### src/rtl/div_unit_if.sv
// div_unit_if: start/cancel request and result bundle between
// the execute stage and the iterative divider.
interface div_unit_if #(
  parameter int WIDTH = 32
);
  logic             W_start;
  logic             W_signed;
  logic [WIDTH-1:0] W_a;
  logic [WIDTH-1:0] W_b;
  logic             W_cancel;
  logic             R_busy;
  logic             R_done;
  logic [WIDTH-1:0] R_quot;
  logic [WIDTH-1:0] R_rem;
  logic             R_div_zero;

  modport master (
    output W_start, W_signed, W_a, W_b, W_cancel,
    input  R_busy, R_done, R_quot, R_rem, R_div_zero
  );

  modport slave (
    input  W_start, W_signed, W_a, W_b, W_cancel,
    output R_busy, R_done, R_quot, R_rem, R_div_zero
  );
endinterface

### src/rtl/div_unit.sv
// div_unit: restoring shift-subtract divider for DIV/DIVU,
// one quotient bit per cycle, quotient to LO, remainder to HI.
module div_unit #(
  parameter int WIDTH = 32
) (
  input  logic       W_clk,
  input  logic       W_rst_n,
  div_unit_if.slave  bus
);

  localparam logic [1:0] S_IDLE = 2'd0;
  localparam logic [1:0] S_DIV  = 2'd1;
  localparam logic [1:0] S_FIX  = 2'd2;
  localparam logic [4:0] LAST   = 5'(WIDTH - 1);

  logic [1:0]       r_state;
  logic [4:0]       r_cnt;
  logic [WIDTH-1:0] r_prem;
  logic [WIDTH-1:0] r_dvd;
  logic [WIDTH-1:0] r_dsr;
  logic             r_neg_q;
  logic             r_neg_r;
  logic             r_dz;
  logic             r_done;
  logic [WIDTH-1:0] r_quot;
  logic [WIDTH-1:0] r_rem;
  logic             r_div_zero;

  logic [WIDTH-1:0] w_abs_a;
  logic [WIDTH-1:0] w_abs_b;
  logic [WIDTH:0]   w_shift;
  logic [WIDTH:0]   w_diff;
  logic             w_ge;
  logic [WIDTH-1:0] w_quot_fix;
  logic [WIDTH-1:0] w_rem_fix;

  assign w_abs_a = (bus.W_signed && bus.W_a[WIDTH-1])
                 ? -bus.W_a : bus.W_a;
  assign w_abs_b = (bus.W_signed && bus.W_b[WIDTH-1])
                 ? -bus.W_b : bus.W_b;

  // Bit WIDTH of the difference is the borrow of the trial subtract.
  assign w_shift = {r_prem, r_dvd[WIDTH-1]};
  assign w_diff  = w_shift - {1'b0, r_dsr};
  assign w_ge    = ~w_diff[WIDTH];

  // Divide by zero leaves the all-ones quotient unsigned.
  assign w_quot_fix = (r_neg_q && !r_dz) ? -r_dvd : r_dvd;
  assign w_rem_fix  = r_neg_r ? -r_prem : r_prem;

  always_ff @(posedge W_clk or negedge W_rst_n) begin
    if (!W_rst_n) begin
      r_state    <= S_IDLE;
      r_cnt      <= '0;
      r_prem     <= '0;
      r_dvd      <= '0;
      r_dsr      <= '0;
      r_neg_q    <= 1'b0;
      r_neg_r    <= 1'b0;
      r_dz       <= 1'b0;
      r_done     <= 1'b0;
      r_quot     <= '0;
      r_rem      <= '0;
      r_div_zero <= 1'b0;
    end else begin
      r_done <= 1'b0;
      if (bus.W_cancel) begin
        r_state <= S_IDLE;
      end else begin
        unique case (1'b1)
          (r_state == S_IDLE): begin
            if (bus.W_start) begin
              r_state <= S_DIV;
              r_cnt   <= '0;
              r_prem  <= '0;
              r_dvd   <= w_abs_a;
              r_dsr   <= w_abs_b;
              r_neg_q <= bus.W_signed
                       & (bus.W_a[WIDTH-1] ^ bus.W_b[WIDTH-1]);
              r_neg_r <= bus.W_signed & bus.W_a[WIDTH-1];
              r_dz    <= (bus.W_b == '0);
            end
          end
          (r_state == S_DIV): begin
            r_prem <= w_ge ? w_diff[WIDTH-1:0]
                           : w_shift[WIDTH-1:0];
            r_dvd  <= {r_dvd[WIDTH-2:0], w_ge};
            if (r_cnt == LAST) begin
              r_state <= S_FIX;
            end else begin
              r_cnt <= r_cnt + 5'd1;
            end
          end
          (r_state == S_FIX): begin
            r_quot     <= w_quot_fix;
            r_rem      <= w_rem_fix;
            r_div_zero <= r_dz;
            r_done     <= 1'b1;
            r_state    <= S_IDLE;
          end
          default: begin
            r_state <= S_IDLE;
          end
        endcase
      end
    end
  end

  assign bus.R_busy     = (r_state != S_IDLE);
  assign bus.R_done     = r_done;
  assign bus.R_quot     = r_quot;
  assign bus.R_rem      = r_rem;
  assign bus.R_div_zero = r_div_zero;

endmodule

### src/flat_wrapper.sv
// flat-port wrapper written by rule: the top's interface ports become plain ports
module div_unit_flat 
#(
  parameter int WIDTH = 32
)
  (W_clk, W_rst_n, bus_W_start, bus_W_signed, bus_W_a, bus_W_b, bus_W_cancel, bus_R_busy, bus_R_done, bus_R_quot, bus_R_rem, bus_R_div_zero);
  div_unit_if #(.WIDTH(WIDTH)) bus_i ();
  input  logic W_clk;
  input  logic W_rst_n;
  input wire logic [$bits(bus_i.W_start)-1:0] bus_W_start;
  input wire logic [$bits(bus_i.W_signed)-1:0] bus_W_signed;
  input wire logic [$bits(bus_i.W_a)-1:0] bus_W_a;
  input wire logic [$bits(bus_i.W_b)-1:0] bus_W_b;
  input wire logic [$bits(bus_i.W_cancel)-1:0] bus_W_cancel;
  output wire logic [$bits(bus_i.R_busy)-1:0] bus_R_busy;
  output wire logic [$bits(bus_i.R_done)-1:0] bus_R_done;
  output wire logic [$bits(bus_i.R_quot)-1:0] bus_R_quot;
  output wire logic [$bits(bus_i.R_rem)-1:0] bus_R_rem;
  output wire logic [$bits(bus_i.R_div_zero)-1:0] bus_R_div_zero;
  assign bus_i.W_start = bus_W_start;
  assign bus_i.W_signed = bus_W_signed;
  assign bus_i.W_a = bus_W_a;
  assign bus_i.W_b = bus_W_b;
  assign bus_i.W_cancel = bus_W_cancel;
  assign bus_R_busy = bus_i.R_busy;
  assign bus_R_done = bus_i.R_done;
  assign bus_R_quot = bus_i.R_quot;
  assign bus_R_rem = bus_i.R_rem;
  assign bus_R_div_zero = bus_i.R_div_zero;
  div_unit #(.WIDTH(WIDTH)) u_core (.W_clk(W_clk), .W_rst_n(W_rst_n), .bus(bus_i));
endmodule
### config.mk
export PLATFORM = ihp-sg13g2
export DESIGN_NAME = div_unit_flat
export DESIGN_NICKNAME = d
export VERILOG_FILES = /design/src/rtl/div_unit_if.sv /design/src/rtl/div_unit.sv /design/src/flat_wrapper.sv
export SDC_FILE = /design/constraint.sdc
export NUM_CORES = 1
export LEC_CHECK = 0
export ABC_AREA = 0
export BUFFER_PORTS_ARGS = -buffer_cell sg13g2_buf_4
export CAP_MARGIN = 10
export CORE_UTILIZATION = 52
export DETAILED_ROUTE_END_ITERATION = 10
export GPL_TIMING_DRIVEN = 0
export PLACE_DENSITY = 0.73
export SYNTH_ARGS = -nofsm -noshare
export SYNTH_HDL_FRONTEND = slang
export SYNTH_SLANG_ARGS = --single-unit
### constraint.sdc
create_clock -name W_clk -period 5.9 [get_ports W_clk]
set_input_delay 0.59 -clock W_clk [delete_from_list [all_inputs] [get_ports W_clk]]
set_output_delay 0.59 -clock W_clk [all_outputs]
set_load 0.02 [all_outputs]
==> results.cfg, run 1 <==
[worst_setup_path]
path_buf_inv = 7
crit_fanout = 8
end_kind = register
crit_path_cell_trace = buf_2, buf_1, nand2b_1, nand4_1, nor4_2, o21ai_1, and2_1, a221oi_1, o21ai_1, nand4_1, and4_1, a221oi_1, buf_2, nor3_2, buf_8, buf_1, buf_4, buf_1, nand4_1, nand3_1
r2r_slack_ns = 2.34
cp_top_family = buffers and inverters
worstSetupPathType = register to register
cpPeakStageDelay_ns = 0.30
crit_arrival_ns = 3.81
cp-start-kind = register
cp.required_ns = 6.15
cp_slowest_cell = buf_1

[die]
coreArea_mm2 = 0.03925
die_area_mm2 = 0.05538
taps = 0
initial_utilization_pct = 53.17
io_pins = 136
die_x_um = 235.3
fp.dieH_um = 235.3
num_rows = 52

[timing]
clock_skew_ns = 0.008273
drv_fanout = 1
worst_pin_slew_ns = 0.6648
setup_tns_ns = 0
hold_slack_ns = 0.2809
min_period_ns = 3.558
finalSetupViolCount = 0
rsz0062_at_grt = no
period_share_pct = 60.30
slew_viol_final = 0
max-slew-margin-rel_pct = 73.49
fin_ws_ns = 2.342
hold_viol_final = 0
timing.fmax_mhz = 281.1

[yosys]
synth.top_cell.area_share_pct = 40.38
synth-seq-cells = 172
yosysMostFrequentCell = o21ai_1
yosys-top-cells-count = o21ai_1 (205), nand2_1 (192), dfrbpq_1 (172)
yosys_warnings = 1
ys_seq_area_share_pct = 40.38
syn_nets = 1524
yosysTopAreaCell = dfrbpq_1
synth_area_mm2 = 0.02087
synth.distinct_cells = 33
yosys-top-cells-area = dfrbpq_1 (40%), o21ai_1 (8.9%), xnor2_1 (7.0%)
avgSynthCellArea_um2 = 14.34
syn_inst = 1455
ys.flop_type = dfrbpq_1

[clock_tree]
clk_path_buf_depth = 3
cts_buffers = 49
postCtsSetupRepairBufs = 0
clock_latency_ns = 0.37
clkSlewWorstSetupHoldPaths_ns = 0.03
root_buffer = buf_8
cts_tree = done
post_cts_resize_count = 0
clock_sinks = 172
htree_levels = 5
ctsHoldBuffers = 0

[final_layout]
multi_input_comb_area_mm2 = 0.01104
drive_gt1_share_pct = 12.94
regArea_mm2 = 0.008426
fin_area_mm2 = 0.02513
area_growth_pct = 20.42
layout.nets = 1813
fillers = 2060
num_antenna_cells = 0

[drt]
viasPerCell = 6.333
ant_nets = 0
drt-wirelength-per-cell_um = 28.09
dr.pass1.iters = 5
wl_um = 49280
drcViolationCount = 0
vias = 11110
drt-initial-drc-count = 714

[grt]
grt-ovfl-total = 0
grt_pass1_wl_um = 75360
grt_max_degree = 17
grt_usage_pct = 11.73
antenna_found_initial = 0
grt_pass1_vias = 11050

[job]
max_cap_viol_count = 0

[placed_design]
numPortBuffers = 133
post_dp_cell_area_mm2 = 0.02356
hpwlAfterDp_um = 39690
pre_cts_ws_ns = 2.439
gp_congestion = 0.5018

[power]
power_density_mw_per_mm2 = 184.8
ir_drop_uv = 5107
power_leakage_uw = 1.040

[outcome]
outcome = finished, violations left
violations = max-fanout violations

[hold_path]
hold_path_class = register to register
-- report_power, final --
group | switching (uW) | total, uW | internal, uW
clock | 394 | 1210 | 810
sequential | 80.0 | 1910 | 1830
combinational | 879 | 1530 | 652
total | 1350 | 4640 | 3290
-- sequential cells by signal (all words and copies together), names as in the netlist --
register / count
u_core.bus.R_quot: 32
u_core.bus.R_rem: 32
u_core.r_dsr: 32
u_core.r_dvd: 32
u_core.r_prem: 32
u_core.r_cnt: 5
u_core.r_state: 2
u_core.bus.R_div_zero: 1
u_core.bus.R_done: 1
u_core.r_dz: 1
u_core.r_neg_q: 1
u_core.r_neg_r: 1
-- stage by stage --
stage                     power [uW]  utilization (%)  std cells
after floorplan                 3019                -       1455
after global routing            4846            64.03       1754
after CTS                       4618            64.03       1754
after global placement          3319            58.09       1588
after detailed placement        3416            60.03       1693
final                           4643            64.03       1754
-- worst reg2reg max path: stages (launching register included) --
cell,delay [ns]
dfrbpq_1,0.18
buf_2,0.11
buf_1,0.20
nand2b_1,0.13
nand4_1,0.15
nor4_2,0.15
o21ai_1,0.16
and2_1,0.11
a221oi_1,0.28
o21ai_1,0.23
nand4_1,0.09
and4_1,0.21
a221oi_1,0.09
buf_2,0.13
nor3_2,0.12
buf_8,0.10
buf_1,0.30
buf_4,0.22
buf_1,0.26
nand4_1,0.17
nand3_1,0.06
-- area by class of cell --
type / count / area share (%)
clock inverter: 12 / 0.2599
clock buffer: 49 / 5.986
sequential: 172 / 33.53
buffer: 124 / 4.101
timing repair buffer: 238 / 10.71
inverter: 68 / 1.473
multi-input combinational: 1091 / 43.93
-- layer usage --
| metal | vias to the layer above | routed length (um) | share of wire (%) | track usage (%) |
|---|---|---|---|---|
| Metal1 | 5647 | - | - | - |
| Metal2 | 5110 | 23580 | 48 | 27.04 |
| Metal3 | 346 | 23650 | 48 | 20.32 |
| Metal4 | 5 | 2018 | 4.1 | 0.1492 |
| Metal5 | - | 26 | 0.053 | 0 |
-- worst paths after layout --
kind                                                   startpoint                                end  cells after the start
worst min register to register  u_core.bus.R_quot[20]$_DFFE_PN0P_  u_core.bus.R_quot[20]$_DFFE_PN0P_                      2
min in group asynchronous                                 W_rst_n       u_core.r_dvd[24]$_DFFE_PN0P_                      3
max in group asynchronous                                 W_rst_n        u_core.r_dsr[3]$_DFFE_PN0P_                      6
worst max register to register      u_core.r_prem[16]$_DFFE_PN0P_      u_core.r_prem[22]$_DFFE_PN0P_                     20
worst min-delay path            u_core.bus.R_quot[20]$_DFFE_PN0P_  u_core.bus.R_quot[20]$_DFFE_PN0P_                      2
worst max-delay path                u_core.r_prem[16]$_DFFE_PN0P_      u_core.r_prem[22]$_DFFE_PN0P_                     20
-- kinds of logic (layout without fill, tap and decap cells) --
logic type             Yosys count  after routing  synth area share [%]
AO/OA/AOI/OAI                  336            336                 15.59
XOR/XNOR                       164            164                 11.41
buffers and inverters          192            491                 6.713
flip-flops                     172            172                 40.38
multiplexers                    16             16                 1.391
AND/OR/NAND/NOR                575            575                 24.51
-- cell usage in the layout, fill, tap and decap left out, types with 24 or more instances in the layout --
master,n
a21oi_1,64
a22oi_1,40
buf_1,197
buf_4,141
buf_8,35
dfrbpq_1,172
inv_1,80
nand2_1,192
nand2b_1,45
nand3_1,28
nor2_1,94
nor2b_1,39
nor3_1,28
nor4_1,24
o21ai_1,205
xnor2_1,100
xor2_1,64
Note: power is estimated with default switching activity, not from simulation.
==> inputs of run 2 (changes only) <==
- ABC_AREA: 0 -> 1
- clock period: 5.9 -> 3.3 ns (I/O delays scaled with it)
==> run 2 against run 1 <==
- the flow finishes with violations (max-fanout violations, negative setup slack)
- sequential power rose by 87%
- total power grew 99%
- synthesized area fell by 6.5%
- core utilization is 6.5 points higher
- clock power grew 79%
- register-to-register slack got worse by 2.9 ns
- synthesized cell count decreased by 7.1%
- critical path depth is 25 higher
- highest routed layer unchanged
==> results.cfg, run 2 <==
[die]
coreArea_mm2 = 0.03656
taps = 0
die_area_mm2 = 0.05231
initial_utilization_pct = 53.37
num_rows = 50
fp.dieH_um = 228.7
io_pins = 136
die_x_um = 228.7

[yosys]
ys_seq_area_share_pct = 43.19
ys.flop_type = dfrbpq_1
yosysTopAreaCell = dfrbpq_1
yosys-top-cells-count = nor2_1 (189), dfrbpq_1 (172), a21oi_1 (171)
synth.top_cell.area_share_pct = 43.19
syn_nets = 1420
synth_area_mm2 = 0.01951
synth.distinct_cells = 32
synth-seq-cells = 172
yosysMostFrequentCell = nor2_1
yosys-top-cells-area = dfrbpq_1 (43%), xnor2_1 (8.6%), a21oi_1 (8.0%)
syn_inst = 1351
yosys_warnings = 1
avgSynthCellArea_um2 = 14.44

[power]
ir_drop_uv = 18930
power_leakage_uw = 0.8720
power_density_mw_per_mm2 = 358.8

[timing]
period_share_pct = 116.8
timing.fmax_mhz = 259.3
hold_viol_final = 0
rsz0062_at_grt = yes
slew_viol_final = 0
worst_pin_slew_ns = 0.3048
max-slew-margin-rel_pct = 87.84
clock_skew_ns = 0.007733
drv_fanout = 1
min_period_ns = 3.856
fin_ws_ns = -0.5560
setup_tns_ns = -16.07
finalSetupViolCount = 33

[drt]
drt-wirelength-per-cell_um = 26.85
viasPerCell = 6.079
ant_nets = 0
vias = 11330
drcViolationCount = 0
dr.pass1.iters = 5
drt-initial-drc-count = 622
wl_um = 50040

[clock_tree]
cts_buffers = 49
htree_levels = 5
ctsHoldBuffers = 0
clk_path_buf_depth = 3
clock_latency_ns = 0.38
clkSlewWorstSetupHoldPaths_ns = 0.03
root_buffer = buf_8
cts_tree = done
clock_sinks = 172

[placed_design]
dp.cells = 1572
post_dp_cell_area_mm2 = 0.02210
hpwlAfterDp_um = 34450
gp_congestion = 0.4772
numPortBuffers = 135

[final_layout]
area_growth_pct = 32.09
drive_gt1_share_pct = 18.56
fin_area_mm2 = 0.02577
layout.nets = 1923
num_antenna_cells = 0
mostFrequentLayoutCells = buf_1 (344), nor2_1 (181), a21oi_1 (168), dfrbpq_1 (168), nand2_1 (151)
stdcell_count = 1864
final_common_cell = buf_1
utilization_pct = 70.50

[worst_setup_path]
crit_top_cell = nand2_2
cp.required_ns = 3.55
worstSetupPathType = register to register
crit_fanout = 8
cp-start-kind = register
cp_slowest_cell = dfrbpq_2
cpPeakStageDelay_ns = 0.21
end_kind = register
crit_arrival_ns = 4.11

[grt]
grt_pass1_wl_um = 76320
grt_max_degree = 17
grt_usage_pct = 12.63
grt_pass1_vias = 11060
antenna_found_initial = 0
grt-ovfl-total = 0

[hold_path]
hold_path_class = primary input to register

[outcome]
outcome = finished, violations left
violations = max-fanout violations, negative setup slack

[job]
max_cap_viol_count = 0
==> run 2: layout make-up <==
cell class | count | area (um^2)
fill | 1732 | 10790
multi-input combinational | 983 | 9580
sequential | 172 | 8433
timing repair buffer | 454 | 4612
clock buffer | 49 | 1504
buffer | 74 | 854.6
inverter | 120 | 723.9
clock inverter | 12 | 65.32
==> run 2: routing by layer <==
layer | wire [um] | part of all wire [%] | up-vias | global-route usage, %
Metal3 | 21090 | 42 | 585 | 19.16
Metal4 | 4080 | 8.2 | 6 | 1.426
Metal5 | 37 | 0.074 | - | 0
Metal1 | - | - | 5566 | -
Metal2 | 24830 | 50 | 5174 | 31.27
==> run 2: cells by family after synthesis <==
kind of cell	synth area share [%]
xor+xnor	11.16
flops	43.19
simple gates	21.59
buf+inv	8.370
compound gates	15.69
==> run 2: final timing paths <==
check,from,end,slack [ns],cells after the start
hold / removal,bus_W_cancel,u_core.r_state[1]$_DFFE_PN0P_,0.12,2
setup / recovery,u_core.r_prem[0]$_DFFE_PN0P_,u_core.r_prem[16]$_DFFE_PN0P_,-0.56,45
hold reg to reg,u_core.r_cnt[3]$_DFFE_PN0P_,u_core.r_cnt[3]$_DFFE_PN0P_,0.28,2
max in group asynchronous,W_rst_n,u_core.r_prem[16]$_DFFE_PN0P_,1.91,6
min in group asynchronous,W_rst_n,u_core.r_prem[22]$_DFFE_PN0P_,0.58,3
setup reg to reg,u_core.r_prem[0]$_DFFE_PN0P_,u_core.r_prem[16]$_DFFE_PN0P_,-0.56,45
==> run 2: through the flow <==
stage	hold WS, ns	worst slack, ns	power [uW]
floorplan	0.2588	0.4518	5354
global placement	0.2726	-0.007962	5905
detailed placement	0.2755	-0.5837	6018
CTS	0.1054	-0.1577	8805
global route	0.09583	-0.7902	9673
finish	0.1170	-0.5560	9248
==> run 2: critical path: cells and delay by family, from the launching register on <==
family / cells / cell delay (ns)
compound gates: 2 / 0.19
buf+inv: 9 / 0.71
flops: 1 / 0.21
simple gates: 34 / 2.60
==> run 2: what timing repair did <==
| item | in CTS | in global routing |
|---|---|---|
| pin swaps | 15 | 44 |
| endpoints found under the setup margin | 30 | 44 |
| setup buffers | 203 | 71 |
| resized for setup | 29 | 47 |
==> run 2: report_power, final <==
group / internal [uW] / switching, uW
Clock: 1450 / 717
Sequential: 3350 / 235
Combinational: 1730 / 1770
Total: 6520 / 2720
==> inputs of run 3 (changes only) <==
- TNS_END_PERCENT: not set -> 1
==> run 3 against run 2 <==
- the flow still finishes with violations (max-fanout violations, negative setup slack)
- sequential share of layout area rose by 2.0 points
- sequential cell count did not move
- combinational power fell by 21%
- non-clock buffer count fell by 172
- count of clock-buffer cells in the layout did not move
- worst setup slack improved by 0.32 ns
- fmax rose by 9.1%
- design area fell by 5.6%
- final cell count fell by 9.2%
- hold slack improved by 0.0021 ns
- critical endpoint unchanged
- highest routed layer is now Metal4
==> results.cfg, run 3 (synthesis results as in run 2) <==
[outcome]
outcome = finished, violations left
violations = max-fanout violations, negative setup slack

[clock_tree]
root_buffer = buf_8
ctsHoldBuffers = 0
clock_sinks = 172
clkSlewWorstSetupHoldPaths_ns = 0.03
cts_tree = done
clk_path_buf_depth = 3
cts_buffers = 49
clock_latency_ns = 0.38
htree_levels = 5

[worst_setup_path]
cp-start-kind = register
worst-path-stages = 43
path_buf_inv = 7
crit_arrival_ns = 3.79
worstRegToRegCells = 43
r2r_start = u_core.r_prem[0]$_DFFE_PN0P_
r2r_slack_ns = -0.23
crit_fanout = 8
cp.required_ns = 3.56
cp_top_family = simple AND/OR/NAND/NOR gates
startpoint = u_core.r_prem[0]$_DFFE_PN0P_
crit_top_cell = nand2_2
cp_slowest_cell = dfrbpq_2
worstSetupPathType = register to register
end_kind = register
r2r-end = u_core.r_prem[16]$_DFFE_PN0P_
cpPeakStageDelay_ns = 0.22
endpoint = u_core.r_prem[16]$_DFFE_PN0P_

[final_layout]
final_common_cell = nor2_1
fin_area_mm2 = 0.02432
fillers = 1874
num_antenna_cells = 0
regArea_mm2 = 0.008432
area_growth_pct = 24.63
layout.nets = 1751
multi_input_comb_area_mm2 = 0.009506
drive_gt1_share_pct = 18.85
mostFrequentLayoutCells = nor2_1 (185), buf_1 (178), a21oi_1 (171)

[placed_design]
post_dp_cell_area_mm2 = 0.02210
gp_congestion = 0.4772
pre_cts_ws_ns = -0.5837
hpwlAfterDp_um = 34450
numPortBuffers = 135

[job]
max_cap_viol_count = 0

[die]
taps = 0
initial_utilization_pct = 53.37
fp.dieH_um = 228.7
io_pins = 136
num_rows = 50
die_area_mm2 = 0.05231
coreArea_mm2 = 0.03656
die_x_um = 228.7

[timing]
rsz0062_at_grt = yes
slew_viol_final = 0
max-slew-margin-rel_pct = 87.00
drv_fanout = 1
period_share_pct = 107.1
finalSetupViolCount = 32
hold_viol_final = 0
worst_pin_slew_ns = 0.3260
fin_ws_ns = -0.2338
clock_skew_ns = 0.009064
setup_tns_ns = -6.302
timing.fmax_mhz = 283.0
min_period_ns = 3.534

[drt]
wl_um = 44630
drt-initial-drc-count = 553
dr.pass1.iters = 5
ant_nets = 0
vias = 10230
viasPerCell = 6.044
drt-wirelength-per-cell_um = 26.38
drcViolationCount = 0

[power]
power_leakage_uw = 0.9329
power_density_mw_per_mm2 = 349.4
power.total_uw = 8498
ir_drop_uv = 23130

[grt]
grt-ovfl-total = 0
antenna_found_initial = 0
grt_max_degree = 17
grt_usage_pct = 11.29
grt_pass1_wl_um = 68720
grt_pass1_vias = 10150

[hold_path]
hold_path_class = primary input to register
-- run 3: per-stage QoR --
step / hold slack, ns / cells / util (%)
floorplan: 0.2588 / 1351 / -
global placement: 0.2726 / 1486 / 58.73
detailed placement: 0.2755 / 1572 / 60.44
CTS: 0.1054 / 1681 / 66.00
global route: 0.09774 / 1692 / 66.52
finish: 0.1191 / 1692 / 66.52
-- run 3: area by class of cell --
type / instances / area share (%)
Clock buffer: 49 / 6.185
Timing Repair Buffer: 280 / 13.07
Sequential cell: 172 / 34.67
Clock inverter: 12 / 0.2686
Inverter: 120 / 2.917
Buffer: 76 / 3.798
Multi-Input combinational cell: 983 / 39.09
-- run 3: power breakdown --
| part | total, uW | internal, uW | switching [uW] |
|---|---|---|---|
| Clock | 2160 | 1450 | 711 |
| Sequential | 3570 | 3340 | 226 |
| Combinational | 2760 | 1310 | 1450 |
-- run 3: worst register-to-register path: cells and delay by family, from the launching register on --
kind,cells,stage delay [ns]
AO/OA/AOI/OAI,2,0.15
flip-flops,1,0.22
AND/OR/NAND/NOR,34,2.53
buffers and inverters,7,0.52
-- run 3: worst min-delay path by stage --
stage,slack [ns],end,depth (start not counted),startpoint
after detailed placement,0.28,u_core.r_cnt[3]$_DFFE_PN0P_,2,u_core.r_cnt[3]$_DFFE_PN0P_
after floorplan,0.26,u_core.r_cnt[2]$_DFFE_PN0P_,1,u_core.r_cnt[2]$_DFFE_PN0P_
final,0.12,u_core.r_state[1]$_DFFE_PN0P_,2,bus_W_cancel
after CTS,0.11,u_core.r_state[1]$_DFFE_PN0P_,2,bus_W_cancel
after global routing,0.1,u_core.r_state[1]$_DFFE_PN0P_,2,bus_W_cancel
after global placement,0.27,u_core.r_cnt[2]$_DFFE_PN0P_,1,u_core.r_cnt[2]$_DFFE_PN0P_
-- run 3: what timing repair did --
action	4_1_cts	5_1_grt
resized for setup	19	21
setup buffers	48	20
endpoints found under the setup margin	30	44
pin swaps	13	15
-- run 3: layer usage --
metal | up-vias | part of all wire [%] | routed length, um | track usage, %
Metal5 | - | 0 | 0 | 0
Metal4 | 0 | 5.0 | 2236 | 0.4505
Metal2 | 4669 | 51 | 22560 | 27.51
Metal1 | 5220 | - | - | -
Metal3 | 338 | 44 | 19830 | 18.12
